## src/rtl/midi_msg_parser.sv

```systemverilog
// midi_msg_parser: MIDI channel-voice parser with running status, channel mask and SysEx skipping
module midi_msg_parser #(
    parameter bit RUNNING_STATUS = 1'b1,
    parameter bit HONOR_RESET    = 1'b1,
    parameter bit VEL0_IS_OFF    = 1'b1
) (
    input  logic        clk,
    input  logic        rst,
    input  logic [15:0] ch_mask,
    input  logic [7:0]  data,
    input  logic        dv,
    output logic        ev_valid,
    output logic [2:0]  ev_type,
    output logic [3:0]  ev_chan,
    output logic [6:0]  ev_d0,
    output logic [6:0]  ev_d1,
    output logic        sys_reset,
    output logic [1:0]  state
);
    localparam logic [1:0] S_IDLE  = 2'd0;
    localparam logic [1:0] S_DATA1 = 2'd1;
    localparam logic [1:0] S_DATA2 = 2'd2;
    localparam logic [1:0] S_SYSEX = 2'd3;

    logic [1:0] r_state;
    logic       r_rs_valid;
    logic [2:0] r_rs_type;
    logic [3:0] r_rs_chan;
    logic       r_en;
    logic [6:0] r_d0;
    logic       r_ev_valid;
    logic [2:0] r_ev_type;
    logic [3:0] r_ev_chan;
    logic [6:0] r_ev_d0;
    logic [6:0] r_ev_d1;
    logic       r_sys_reset;

    logic       w_data;
    logic       w_start;
    logic       w_fin2;
    logic       w_en1;
    logic       w_one;
    logic       w_emit;
    logic       w_chstat;
    logic       w_rst_byte;
    logic [6:0] w_d0;
    logic [6:0] w_d1;
    logic [2:0] w_type;

    // status nibble 0x8..0xE minus 8 is exactly the event type code
    always_comb begin
        w_data     = !data[7];
        w_start    = w_data && (r_state == S_DATA1 || (r_state == S_IDLE && RUNNING_STATUS && r_rs_valid));
        w_fin2     = w_data && r_state == S_DATA2;
        w_en1      = r_state == S_IDLE ? ch_mask[r_rs_chan] : r_en;
        w_one      = r_rs_type == 3'd4 || r_rs_type == 3'd5;
        w_emit     = (w_start && w_one && w_en1) || (w_fin2 && r_en);
        w_chstat   = data[7] && data[7:4] != 4'hF;
        w_rst_byte = HONOR_RESET && data == 8'hFF;
        w_d0       = w_start ? data[6:0] : r_d0;
        w_d1       = w_fin2 ? data[6:0] : 7'd0;
        w_type     = (VEL0_IS_OFF && r_rs_type == 3'd1 && w_d1 == 7'd0) ? 3'd0 : r_rs_type;
    end

    always_ff @(posedge clk) begin
        if (rst) begin
            r_state     <= S_IDLE;
            r_rs_valid  <= 1'b0;
            r_rs_type   <= 3'd0;
            r_rs_chan   <= 4'd0;
            r_en        <= 1'b0;
            r_d0        <= 7'd0;
            r_ev_valid  <= 1'b0;
            r_ev_type   <= 3'd0;
            r_ev_chan   <= 4'd0;
            r_ev_d0     <= 7'd0;
            r_ev_d1     <= 7'd0;
            r_sys_reset <= 1'b0;
        end else begin
            r_ev_valid  <= 1'b0;
            r_sys_reset <= 1'b0;
            if (dv) begin
                if (w_emit) begin
                    r_ev_valid <= 1'b1;
                    r_ev_type  <= w_type;
                    r_ev_chan  <= r_rs_chan;
                    r_ev_d0    <= w_d0;
                    r_ev_d1    <= w_d1;
                end
                if (w_start) begin
                    r_d0    <= data[6:0];
                    r_en    <= w_en1;
                    r_state <= w_one ? S_IDLE : S_DATA2;
                end else if (w_fin2) begin
                    r_state <= S_IDLE;
                end else if (w_chstat) begin
                    r_rs_valid <= 1'b1;
                    r_rs_type  <= data[6:4];
                    r_rs_chan  <= data[3:0];
                    r_en       <= ch_mask[data[3:0]];
                    r_state    <= S_DATA1;
                end else if (w_rst_byte) begin
                    r_rs_valid  <= 1'b0;
                    r_state     <= S_IDLE;
                    r_sys_reset <= 1'b1;
                end else if (data == 8'hF0) begin
                    r_rs_valid <= 1'b0;
                    r_state    <= S_SYSEX;
                end else if (data[7:3] == 5'b11110) begin
                    r_rs_valid <= 1'b0;
                    r_state    <= S_IDLE;
                end
            end
        end
    end

    assign ev_valid  = r_ev_valid;
    assign ev_type   = r_ev_type;
    assign ev_chan   = r_ev_chan;
    assign ev_d0     = r_ev_d0;
    assign ev_d1     = r_ev_d1;
    assign sys_reset = r_sys_reset;
    assign state     = r_state;
endmodule

```

## config.mk

```make
export PLATFORM = asap7
export DESIGN_NAME = midi_msg_parser
export DESIGN_NICKNAME = d
export VERILOG_FILES = /design/src/rtl/midi_msg_parser.sv
export SDC_FILE = /design/constraint.sdc
export NUM_CORES = 1
export LEC_CHECK = 0
export BUFFER_PORTS_ARGS = -buffer_cell BUFx2_ASAP7_75t_R
export CAP_MARGIN = 20
export CELL_PAD_IN_SITES_DETAIL_PLACEMENT = 1
export CELL_PAD_IN_SITES_GLOBAL_PLACEMENT = 2
export CORE_MARGIN = 1
export CORE_UTILIZATION = 38
export CORNER = BC
export DETAILED_ROUTE_END_ITERATION = 12
export PLACE_DENSITY_LB_ADDON = 0.1
export SLEW_MARGIN = 10
export SYNTH_ARGS = -nofsm -noshare
export SYNTH_HDL_FRONTEND = slang
export SYNTH_SLANG_ARGS = --single-unit
```

## constraint.sdc

```tcl
# times in ps, capacitances in fF
create_clock -name clk -period 375 [get_ports clk]
set_clock_uncertainty 20 [all_clocks]
set_input_delay 37.5 -clock clk [delete_from_list [all_inputs] [get_ports clk]]
set_output_delay 37.5 -clock clk [all_outputs]
set_load 10 [all_outputs]
```

Word-level counts from Yosys, hierarchy flattened. Index checks and enable logic that the tools add are counted.

Bits in registers: 41. Input bits: 27. Logic and storage cells: 75.

$lt $le $gt $ge: 2. Equality and inequality tests: 10. Mux-type cells: 24. Bitwise gates (word level): 3. Reduce and logical (&&, ||, !) cells: 24.

Operators with widths (number): 8-bit == test, second input constant (2); 2-bit 2-to-1 mux (7); 7-bit 2-to-1 mux (2); 1-bit 2-to-1 mux (12); 4-bit by 5-bit < comparator with 1-bit output, second input constant (2); 1-bit binary-select mux with 4-bit select (2); 1-bit logical AND (8); 4-bit AND reduction (2); 7-bit logical NOT (1); 3-bit == test, second input constant (2); 6-bit nonzero test (1); 5-bit == test, second input constant (1); 5-bit OR reduction (1); 4-bit inequality test, second input constant (1); 2-bit AND reduction (2); 4-bit nonzero test (1); 3-bit by 1-bit == test with 1-bit output, second input constant (1); 1-bit logical OR (3); 3-bit 2-to-1 mux (1); 1-bit inverter (3); 3-bit AND reduction (1); 2-bit by 1-bit == test with 1-bit output, second input constant (1); 2-bit == test, second input constant (1); 2-bit logical NOT (1); 4 further kinds (4).

Depth between registers and ports, before layout. Gate-level depths: netlist of run 1.

Depth after elaboration: 8. Gate-level depth with buffers: 10. Mapped depth without buffers: 7.

Least setup slack after synthesis of run 1. No wires, ideal clock.

Kind: register -> register. From: reg r_state[0], in the netlist state[0]. To: reg r_ev_d1[3], in the netlist ev_d1[3]. Setup time: 15.1 ps. Data arrival time: 233.4 ps. Data required time: 339.9 ps. Path slack: 106.5 ps. Stages on the path, launching flop included: 9. Period minus slack after synthesis: 268.5 ps. Path through: DFFHQNx1 > INVx1 > OA211x2 > BUFx2 > OAI21x1 > OR4x1 > BUFx2 > AOI211x1 > AO21x1.

Cells in the longest elaborated chain, start to end: 8. Elaborated cells between the ends (all ways): 14. Classes of those cells: 2 x eq/ne; 2 x mux; 10 x reduce/logical.

RTL lines: start, declared (line 25) `logic [1:0] r_state;`; start signal, assigned (line 93) `r_state <= w_one ? S_IDLE : S_DATA2;`; 2-bit logical NOT (line 53, 55); 1-bit logical AND (line 53) `w_start = w_data && (r_state == S_DATA1 || (r_state == S_IDLE && RUNNING_STATUS && r_rs_valid));`; 1-bit logical OR (line 53); 1-bit logical AND (line 53); 1-bit logical AND (2 in a row) (line 57) `w_emit = (w_start && w_one && w_en1) || (w_fin2 && r_en);`; 1-bit logical OR (line 57); 2-bit AND reduction (no line); end signal, assigned (line 88) `r_ev_d1 <= w_d1;`; end, declared (line 35) `logic [6:0] r_ev_d1;`.

Parallel ways exist; a longest one is shown, timed or not. A chain may end at the register's enable or synchronous reset.

Worst setup path in the final report of run 1.
From: reg r_rs_chan[1]. To: reg r_ev_d1[3], in the netlist ev_d1[3].

Cells in the longest elaborated chain, start to end: 6.

RTL lines: start, declared (line 28) `logic [3:0] r_rs_chan;`; start signal, assigned (line 99) `r_rs_chan <= data[3:0];`; 1-bit binary-select mux with 4-bit select (line 55) `w_en1 = r_state == S_IDLE ? ch_mask[r_rs_chan] : r_en;`; 1-bit 2-to-1 mux (not written as such) (line 55); 1-bit 2-to-1 mux (line 55); 1-bit logical AND (line 57); 1-bit logical OR (line 57); 2-bit AND reduction (no line).

Every way passes these cells. The select of a mux whose other input is x is not followed.

==> impl.org, run 1 <==
** Route
- The pre-antenna-repair detailed-routing pass consisted of 4 iterations.
- The detailed router put a total of 330 µm of wire on M2.
- Detailed routing placed a total of 53 µm of wire on M4.
- Routed wirelength normalized by instance count :: 1.85 µm
- Using the TritonRoute via totals, the vias-per-cell ratio works out to 6.40.
- For this run, design rule violations remaining after detail routing come to 0.
- Vias post-DR :: 2663
- Detailed Route Iter0 Violations :: 81
- Detailed routing placed a total of 358 µm of wire on M3.
- In this run the remaining antenna-violating nets after routing total 0.
- For this block, the routed nets add up to 770 µm of wire.

** Pwr
- The analysis attributes to net switching a power of 0.118 mW.
- The clock network burns 25.1% of the power.
- Power share of the sequential group :: 51.5%
- Switching part of the total power :: 33.7%
- Leak pwr :: 22.5 nW
- Internal power component :: 0.232 mW
- Power spread over the standard cell area amounts to 8440 nW/µm².
- Per report_power, the combinational group accounts for 23.4% of the total.
- Post-route total power :: 0.351 mW
- Across the VDD grid, the largest voltage drop is 1880 µV.

** Final layout
- Counting the fill cells in the layout gives 651.
- Count of nets after finishing :: 370
- For this run, the number of standard cells in the final layout without fillers is 416.
- 0 antenna diodes ended up in the layout.
- Synth-to-Final Area Change :: 13.2%
- Once layout is complete, the utilization of the core stands at 43.8%.
- Ratio of cells with drive above 1 in the final layout :: 29.9%

** Critical path
- WS Path Type :: reg2reg
- Data arrival time at the worst-slack endpoint :: 312 ps
- The worst setup path is launched from a flip-flop.
- The worst setup path is captured at a flip-flop.
- Slowest cell delay on critical path :: 79 ps
- Startpoint of the most critical register-to-register path :: r_rs_chan[1]
- Counting buffers and inverters, the worst setup path is 8 cells deep.
- Data on the critical path is required at its endpoint by 389 ps.
- Worst r2r path cells :: 8
- Last element of the critical path :: ev_d1[3]
- The slowest stage of the critical path is the DFFHQNx1 cell.
- Maximum net fanout on the critical path :: 22
- The worst register-to-register path ends at ev_d1[3].
- On the critical path the largest part of the delay comes from flip-flops.
- Worst setup path start :: r_rs_chan[1]
- Critical path, cell by cell :: INVx1, NAND2x1, AO32x1, OA211x2, OR4x1, BUFx3, AOI211x1, AO21x1
- Together, buffers and inverters on the worst path number 2.
- Setup slack on the worst reg-to-reg path comes out at 76 ps.

** Floorplan
- In this run the horizontal extent of the chip is 11.8 µm.
- The die covers 140 µm².
- Once the floorplan was initialized, standard cells occupied 38.7% of the core.
- I/O pins :: 52
- From bottom edge to top edge, the die measures 11.8 µm.
- Total core area :: 95.0 µm²
- The floorplan has 36 rows.

** GRT
- Global routing finished with a remaining overflow of 0.
- Pin count of the biggest net entering global routing :: 33
- Global routing consumed, over all layers together, 7.04% of the routing resources.
- The first global-routing pass estimated 1270 µm of wire.
- The number of global-route vias before repair is 2700.

** Clocking
- In this run the deepest clock path goes through 2 buffers.
- Cell at the root of the clock tree :: BUFx2
- Clock latency reported for the late side of the worst-skew pair :: 41 ps
- In this run the number of H-tree levels came out at 2.
- Clk pin slew, worst setup/hold paths :: 32 ps
- TritonCTS built the clock tree.
- The clock net in this run drives a total of 41 sinks.
- Total clock buffers created by CTS :: 5

** Yosys
- After synthesis the netlist holds a flip-flop and latch count of 41.
- Main combinational cell family by area after synthesis :: compound AO/OA/AOI/OAI gates
- Number of nets produced by synthesis :: 329
- Warning count from the yosys run :: 1
- The synthesized netlist devotes 0% of its cell area to XOR and XNOR gates.
- Avg Cell Area, Syn :: 0.122 µm²
- Of the total synthesized cell area, the portion taken by full adders, half adders and majority gates is 0%.
- Summing the areas of all and, or, nand and nor instances in the mapped netlist gives 20.2% of the synthesized area.
- Summing the areas of all compound-gate instances in the mapped netlist gives 34.8% of the synthesized area.
- Netlist Area Pre-Place :: 36.7 µm²
- Cells after Synth :: 302
- Summing the sequential cell areas from Yosys gives 32.6% of the chip area.
- After synthesis, the netlist uses 21 different library cells.

** STA
- Total of endpoints with negative setup slack in the final report :: 0
- Fmax :: 3.35 GHz
- In the finished design, the share of the clock period the worst path needs comes to 79.6%.
- Tightest hold margin :: 1.21 ps
- Setup repair after global routing missed its margin :: false
- Slew at the pin closest to its max-slew limit :: 122 ps
- Headroom to the max-slew limit :: 61.8%
- Post-route setup TNS :: 0 ps
- The number of pins with negative max-slew slack in the final report came to 0.
- For the finished layout, the period the worst path requires is 299 ps.
- Fin. Hold Viols :: 0

** Placement
- Routability-driven placement finished with a final weighted congestion of 0.522.
- Estimated wirelength of the detail-placed design :: 566 µm
- After detailed placement, the design holds a cell count of 404.
- Port buffering added 51 buffers.

** Outcome
- Result of the run :: completed

** Hold path
- In this run the worst hold path is classified as in2reg.
- The worst hold path was traced through 2 stages.

** Run
- The tool flagged a number of max-cap violations equal to 0.
==> metrics by stage <==
| stage | instance area, µm² | setup slack [ps] |
|---|---|---|
| floorplan | 36.7 | 106 |
| global placement | 40.6 | 80.3 |
| detailed placement | 40.6 | 79.4 |
| CTS | 41.4 | 78.5 |
| global route | 41.6 | 67.3 |
| finish | 41.6 | 76.5 |
==> registers in the layout (all words and copies together) (netlist names) <==
signal      cells
r_rs_type       3
ev_valid        1
ev_chan         4
r_en            1
ev_d1           7
state           2
r_rs_chan       4
ev_type         3
r_rs_valid      1
sys_reset       1
ev_d0           7
r_d0            7
==> worst min-delay path by stage <==
stage,startpoint,endpoint,slack [ps]
after global routing,data[4],r_rs_type[0],0.6
after global placement,ev_d0[1],ev_d0[1],20
after CTS,data[6],r_d0[6],0.7
after floorplan,ev_d0[0],ev_d0[0],19
final,data[4],r_rs_type[0],1
after detailed placement,ev_d0[5],ev_d0[5],20
==> power groups by stage <==
stage	Combinational, mW	Clock [mW]	Sequential (mW)
after global placement	0.0816	0	0.187
final	0.0819	0.0880	0.181
after floorplan	0.0691	0	0.185
after detailed placement	0.0817	0	0.187
after CTS	0.0821	0.0899	0.181
after global routing	0.0863	0.0943	0.181
==> routing by layer <==
| metal | GRT usage (%) | part of all wire [%] | up-vias |
|---|---|---|---|
| M1 | - | - | 1107 |
| M5 | 1.90 | 3.6 | 0 |
| M3 | 13.9 | 46 | 111 |
| M6 | 0 | 0 | 0 |
| M4 | 2.73 | 6.9 | 30 |
| M7 | 0 | 0 | - |
| M2 | 15.8 | 43 | 1415 |
==> timing repair <==
action,4_1_cts,5_1_grt
gates resized for setup,0,0
endpoints found under the setup margin,0,0
setup buffers,0,0
hold buffers,2,2
endpoints found under the hold margin,1,2
==> cells in the mapped netlist, drive strengths merged <==
cell type / n / share of area, %
AND2: 4 / 0.95
AND3: 4 / 0.95
AND4: 1 / 0.28
AND5: 1 / 0.32
AO21: 26 / 6.2
AO32: 3 / 0.95
AOI211: 36 / 17
BUF: 24 / 5.9
DFFHQN: 41 / 33
INV: 55 / 6.6
NAND2: 32 / 7.6
NOR2: 24 / 5.7
OA21: 1 / 0.28
OA211: 30 / 9.5
OAI21: 2 / 0.64
OR2: 1 / 0.24
OR3: 14 / 3.3
OR4: 3 / 0.83
==> cell families after synthesis <==
kind of cell / Yosys count
DFF: 41
and+or+nand+nor: 84
buffers and inverters: 79
AOI/OAI and AO/OA: 98
==> layout make-up <==
| cell class | instances | area, µm² | share of cell area (%) |
|---|---|---|---|
| repair buffers | 58 | 4.27 | 10.3 |
| inverters | 55 | 2.41 | 5.79 |
| multi-input cells | 182 | 20.2 | 48.6 |
| clock inverters | 3 | 0.262 | 0.631 |
| well taps | 72 | 2.10 | 5.05 |
| flip-flops and latches | 41 | 12.0 | 28.8 |
| clock buffers | 5 | 0.365 | 0.877 |
==> placed cells by master, fill, tap and decap left out <==
master    count
AO21x2        1
OR4x1         3
OA21x2        1
AO21x1       25
AND5x1        1
AND2x2        4
BUFx2        60
DFFHQNx1     41
INVx3         2
OR2x2         1
OR3x1        14
NAND2x1      32
BUFx3         3
AO32x1        3
NOR2x1       24
INVx6         1
INVx1        55
AND4x1        1
OAI21x1       2
OA211x2      30
AOI211x1     36
AND3x1        4
Power figures use the tool's default switching activity.
==> run 2, diff against run 1 <==
--- a/config.mk
+++ b/config.mk
@@ -10,7 +10,7 @@
 export CELL_PAD_IN_SITES_DETAIL_PLACEMENT = 1
 export CELL_PAD_IN_SITES_GLOBAL_PLACEMENT = 2
 export CORE_MARGIN = 1
-export CORE_UTILIZATION = 38
+export CORE_UTILIZATION = 36
 export CORNER = BC
 export DETAILED_ROUTE_END_ITERATION = 12
 export PLACE_DENSITY_LB_ADDON = 0.1
==> constraint.sdc (replaced) <==
# times in ps, capacitances in fF
create_clock -name clk -period 300 [get_ports clk]
set_clock_uncertainty 20 [all_clocks]
set_input_delay 30 -clock clk [delete_from_list [all_inputs] [get_ports clk]]
set_output_delay 30 -clock clk [all_outputs]
set_load 10 [all_outputs]
==> impl.org, run 2 (synthesis results as in run 1) <==
** Clocking
- Number of sinks handled by clock tree synthesis :: 41 (unchanged)
- H-tree Lvls :: 2 (unchanged)
- CTS tree :: built
- The tree is rooted in a BUFx2.
- The clock-pin slew of the registers on the worst-case setup and hold paths came to 29 ps (-3 ps).
- Total clock buffers created by CTS :: 5 (unchanged)
- The worst-case clock buffer depth was 2 (unchanged).
- The clock latency at the later pin of the worst-skew pair came to 40 ps (about the same).

** Final layout
- Share of the core filled with cells :: 42.7% (-1.1 points)
- Count of nets after finishing :: 382 (+3.2%)
- Sequential cell area in the final layout :: 12.0 µm² (unchanged)
- The area of the multi-input gates is 20.2 µm² (unchanged).
- The final antenna diode count was 0 (unchanged).
- Commonest non-fill, non-tap cells in the layout :: BUFx2 (67), INVx1 (55), DFFHQNx1 (41)
- The fill cell total of the finished layout came to 697 (+7.1%).
- The library cell used most frequently in the layout, excluding fill and tap cells, is BUFx2.
- The share of layout cells above drive strength 1 was 32.3% (+2.4 points).
- From synthesis to final layout, the design area changed by 16.6%.

** Pwr
- Internal power component :: 0.324 mW (+40%)
- The peak supply drop was 2520 µV (+34%).
- Net switching power :: 0.140 mW (+18%)
- The fraction of power consumed by combinational cells is 23.3% (about the same).
- Clock power frac :: 28.2% (+3.1 points)
- The net switching share of the total power was 30.1% (-3.6 points).
- Power share of the sequential group :: 48.4% (-3.1 points)
- Pwr Density :: 10800 nW/µm² (+28%)
- Leak pwr :: 23.7 nW (+5.0%)
- Post-route total power :: 0.464 mW (+32%)

** Floorplan
- Area enclosed by the die boundary :: 146 µm² (+4.6%)
- Die outline height :: 12.1 µm (+2.3%)
- The starting utilization of the core area is 36.6% (-2.1 points).
- I/O pins :: 52 (unchanged)
- Total core area :: 100 µm² (+5.6%)
- Row Count :: 37 (+2.8%)
- The horizontal die dimension is 12.1 µm (+2.3%).

** Critical path
- Endpoint type of the worst setup path :: flip-flop
- Register-to-register path setup slack :: 17 ps (-59 ps)
- WS Path Type :: reg2reg
- Required time worst endpoint :: 309 ps (-80 ps)
- Maximum net fanout on the critical path :: 21 (-4.5%)
- Startpoint Class :: flip-flop
- The worst register-to-register path ends at ev_type[1].
- Startpoint of the most critical register-to-register path :: r_rs_chan[1]
- The path depth of the worst reg2reg path came to 8 (unchanged).
- The signal arrival time at the worst endpoint came to 291 ps (-21 ps).

** STA
- The final number of setup-violating endpoints was 0 (unchanged).
- Headroom to the max-slew limit :: 66.7% (+4.9 points)
- The worst path setup slack after routing is 17.1 ps (-59.3 ps).
- The clock period minus worst slack came to 283 ps (-15.7 ps).
- The highest clock rate is 3.54 GHz (+5.5%).
- The final total negative setup slack came to 0 ps (unchanged).
- The number of pins with negative max-slew slack in the final report was 0 (unchanged).
- The number of hold-slack violations in the final timing report was 0 (unchanged).
- Setup repair after global routing left no endpoint under its margin.
- The final critical-path share of the clock period came to 94.3% (+15 points).
- The measured slew at the worst slew-check pin was 107 ps (-15.6 ps).

** GRT
- Pin count of the biggest net entering global routing :: 27 (-18%)
- The first-pass GRT wire length was 1300 µm (+2.4%).
- The aggregate global-route resource usage came to 6.84% (-0.19 points).
- Remaining global-route overflow :: 0 (unchanged)
- Via count of the first global-routing pass :: 2795 (+3.5%)

** Route
- Antenna Nets Post-Route :: 0 (unchanged)
- The number of violations reported at the end of detailed-routing iteration 0 came to 31 (-62%).
- The number of vias per cell after detailed routing is 6.38 (-0.31%).
- Vias post-DR :: 2744 (+3.0%)
- The sum of routed wire length over all layers came to 796 µm (+3.4%).
- The first-pass detailed-route iteration total came to 3 (-1).
- Routed wirelength normalized by instance count :: 1.85 µm (about the same)
- The DRC violations left was 0 (unchanged).

** Placement
- The routability-driven placement congestion ratio was 0.517 (-1.0%).
- The HPWL reported at the end of detailed placement was 598 µm (+5.5%).
- Worst setup slack after placement :: 19.3 ps (-60.1 ps)
- The count of buffers from port buffering was 51 (unchanged).

** Outcome
- Result of the run :: completed

** Run
- The max-cap check violation count was 0 (unchanged).

** Hold path
- Worst hold path depth :: 3 (+1)
- Start point of the worst hold path :: data[7]
- The path class of the tightest hold or removal check is in2reg.
- Hold Path Sink :: state[0]
-- run 2: cell types whose count changed in the layout (fill, tap and decap cells not counted) --
cell	before	now
BUFx6f	0	1
BUFx12	0	1
INVx6	1	0
BUFx4f	0	2
BUFx2	60	67
BUFx3	3	7
INVx3	2	0
-- run 2: layout make-up --
class / count / area share (%)
inverter: 55 / 5.62
multi-input combinational: 182 / 47.2
timing repair buffer: 70 / 12.3
clock buffer: 8 / 1.94
sequential: 41 / 27.9
tap: 74 / 5.04
-- run 2: worst max-delay path by stage --
stage,start,to,slack (ps),cells after the start
floorplan,state[0],ev_d1[3],31,8
global placement,r_rs_chan[1],ev_d1[5],23,8
detailed placement,r_rs_chan[1],ev_d1[5],19,8
CTS,r_rs_chan[1],ev_chan[0],18,8
global route,r_rs_chan[1],ev_d0[4],11,8
finish,r_rs_chan[1],ev_type[1],17,8
-- run 2: power groups by stage --
stage          clock network [mW]  registers, mW  logic, mW
2_1_floorplan                   0          0.231     0.0864
3_3_place_gp                    0          0.233      0.105
3_5_place_dp                    0          0.233      0.106
4_1_cts                     0.134          0.225      0.109
5_1_grt                     0.140          0.226      0.113
6_report                    0.131          0.225      0.108
-- run 2: critical path: stages (launching register included) --
cell and delay, ps:
DFFHQNx1 58, BUFx6f 23, NAND2x1 7, OA211x2 27, AO21x1 16, OA211x2 23, OR4x1 29, AO21x2 38
AOI211x1 16
-- run 2: metal layers --
| layer | part of all wire, % | track usage (%) | routed length, µm |
|---|---|---|---|
| M2 | 44 | 15.7 | 349 |
| M3 | 46 | 13.5 | 370 |
| M4 | 6.0 | 2.11 | 48 |
| M5 | 3.4 | 1.96 | 27 |
| M6 | 0 | 0 | 0 |
| M7 | 0 | 0 | 0 |
-- run 2: metrics by stage --
step | cells | hold WS, ps | instance area [µm²]
floorplan | 302 | 12.8 | 36.7
global placement | 411 | 20.8 | 41.2
detailed placement | 411 | 20.3 | 41.2
CTS | 430 | 4.44 | 42.8
global route | 430 | 3.44 | 42.8
finish | 430 | 5.34 | 42.8
-- run 2: timing repair --
item                                   in CTS  in global routing
resized for setup                           0                  0
setup buffers                               0                  0
setup endpoints to repair                   0                  0
hold buffers                               11                  0
endpoints found under the hold margin      15                  0
==> run 3, diff against run 2 <==
--- a/config.mk
+++ b/config.mk
@@ -13,7 +13,7 @@
 export CORE_UTILIZATION = 36
 export CORNER = BC
 export DETAILED_ROUTE_END_ITERATION = 12
-export PLACE_DENSITY_LB_ADDON = 0.1
+export PLACE_DENSITY_LB_ADDON = 0.2
 export SLEW_MARGIN = 10
 export SYNTH_ARGS = -nofsm -noshare
 export SYNTH_HDL_FRONTEND = slang
==> impl.org, run 3 (synthesis results as in run 1) <==
** Final layout
- Diode insertion count for antenna repair :: 0 (unchanged)
- Share of the core filled with cells :: 42.6% (-0.13 points)
- Leaving out fill and tap cells, the most frequent cell in the layout is BUFx2.
- From synthesis to final layout, the design area changed by 16.3%.
- The top cell types in the final layout, fill and taps aside, are BUFx2 (66), INVx1 (55), DFFHQNx1 (41).
- The final non-filler cell area is 42.7 µm² (-0.31%).
- The share of layout cells above drive strength 1 was 31.7% (-0.58 points).
- Count of nets after finishing :: 380 (-0.52%)

** Run
- Maximum capacitance violations :: 0 (unchanged)

** Route
- The number of vias per cell after detailed routing was 6.41 (+0.41%).
- Antenna Nets Post-Route :: 0 (unchanged)
- Drt first pass iters :: 3 (unchanged)
- # DRC :: 0 (unchanged)
- Final wirelength :: 792 µm (-0.50%)
- Routed wirelength normalized by instance count :: 1.85 µm (+0.20%)
- Detailed Route Iter0 Violations :: 62 (+100%)
- Vias post-DR :: 2736 (-0.29%)

** Clocking
- CTS Buffer Depth :: 2 (unchanged)
- CTS tree :: built
- The TritonCTS buffer count is 5 (unchanged).
- The clock-pin slew of the registers on the worst-case setup and hold paths is 30 ps (about the same).
- Clock latency reported for the late side of the worst-skew pair :: 40 ps (about the same)
- Count of cells resized by post-cts repair :: 0 (unchanged)
- The level count of the clock H-tree was 2 (unchanged).
- The total number of clock tree sinks is 41 (unchanged).
- The tree is rooted in a BUFx2.

** Placement
- The standard cell area after detailed placement came to 41.1 µm² (-0.35%).
- The HPWL reported at the end of detailed placement was 591 µm (-1.1%).
- The count of buffers from port buffering is 51 (unchanged).
- The routability-driven placement congestion ratio was 0.518 (about the same).

** Floorplan
- I/O pins :: 52 (unchanged)
- The horizontal die dimension came to 12.1 µm (unchanged).
- Total core area :: 100 µm² (unchanged)
- The vertical extent of the die came to 12.1 µm (unchanged).
- Row Count :: 37 (unchanged)
- Area enclosed by the die boundary :: 146 µm² (unchanged)
- The starting utilization of the core area came to 36.6% (unchanged).

** Hold path
- The worst hold path belongs to the class in2reg.
- The number of stages on the worst hold path came to 3 (unchanged).

** STA
- The measured slew at the worst slew-check pin is 107 ps (+0.571 ps).
- Fin. max-slew vios :: 0 (unchanged)
- Share of the clock period used by the worst path :: 89.2% (-5.1 points)
- The number of hold-slack violations in the final timing report came to 0 (unchanged).
- The final total negative setup slack is 0 ps (unchanged).
- Total of endpoints with negative setup slack in the final report :: 0 (unchanged)
- Headroom to the max-slew limit :: 66.5% (-0.18 points)
- The clock period minus worst slack is 268 ps (-15.2 ps).
- Tightest hold margin :: 5.49 ps (+0.151 ps)
- Setup repair after global routing missed its margin :: false
- The highest clock rate was 3.74 GHz (+5.7%).

** GRT
- Remaining global-route overflow :: 0 (unchanged)
- Pin count of the biggest net entering global routing :: 23 (-15%)
- After global routing, the most crowded layer is M2.
- The aggregate global-route resource usage is 6.77% (-0.070 points).
- The number of global-route vias before repair was 2727 (-2.4%).
- First-pass GRT wire length :: 1300 µm (-0.54%)
- M2 capacity usage during global routing :: 15.0% (-0.70 points)
- GR Layer Usage M4 :: 2.05% (-0.054 points)
- GR Layer Usage M3 :: 14.0% (+0.50 points)

** Critical path
- The critical path goes through BUFx3, INVx1, NAND2x1, AO32x1, OA211x2, OR4x1, BUFx3, AOI211x1, AO21x1.
- Slowest stage cell, crit path :: DFFHQNx1
- Endpoint type of the worst setup path :: flip-flop
- Maximum net fanout on the critical path :: 22 (+4.8%)
- Slowest cell delay on critical path :: 38 ps (-20 ps)
- Among the stages of the critical path, the cell type that occurs most often is BUFx3.
- Required time worst endpoint :: 313 ps (+4 ps)
- WS Path Type :: reg2reg
- The path depth of the worst reg2reg path came to 9 (+1).
- Startpoint Class :: flip-flop
- Data arrival time at the worst-slack endpoint :: 281 ps (-11 ps)

** Pwr
- The static leakage is 23.6 nW (-0.34%).
- The peak supply drop came to 2940 µV (+17%).
- The total power was 0.476 mW (+2.7%).
- The ratio of total power to cell area is 11200 nW/µm² (+3.0%).

** Outcome
- Result of the run :: completed
run 3: changes by cell type in the layout (fill, tap and decap cells not counted):
cell,delta
BUFx24,+1
BUFx12,-1
BUFx4f,-1
BUFx6f,-1
BUFx2,-1
run 3: worst paths after layout:
| kind | startpoint | end | slack, ps |
|---|---|---|---|
| max | r_rs_chan[1] | ev_type[0] | 32 |
| min | data[5] | r_d0[5] | 5 |
| max reg2reg | r_rs_chan[1] | ev_type[0] | 32 |
| min reg2reg | ev_d0[2] | ev_d0[2] | 21 |
run 3: layer usage:
layer	vias up	wire length, µm
M1	1126	-
M2	1494	343
M3	91	386
M4	25	40
M5	0	22
M6	0	0
M7	-	0
run 3: repair_timing:
action | CTS | global route
hold endpoints to repair | 15 | 0
setup endpoints to repair | 0 | 0
hold buffers | 10 | 0
setup buffers | 0 | 0
run 3: area by class of cell:
cell class	count	area, µm²
multi-input cells	182	20.2
clock buffers	7	0.919
flip-flops and latches	41	12.0
repair buffers	68	5.06
inverters	55	2.41
fillers	688	57.6
well taps	74	2.16
run 3: per-stage QoR:
| step | worst slack, ps | instances |
|---|---|---|
| after floorplan | 31.5 | 302 |
| after global placement | 37.2 | 410 |
| after detailed placement | 32.6 | 410 |
| after CTS | 33.4 | 427 |
| after global routing | 24.8 | 427 |
| final | 32.3 | 427 |
run 3: report_power, final:
group,switching [mW],total [mW],internal (mW)
combinational,0.0611,0.107,0.0457
sequential,0.00745,0.224,0.217
clock,0.0706,0.146,0.0749
total,0.139,0.476,0.337
run 3: worst max-delay path: cells and delay by family, from the launching register on:
family / cells / cell delay [ps]
compound gates: 4 / 76
buf+inv: 3 / 76
flops: 1 / 38
simple gates: 2 / 38
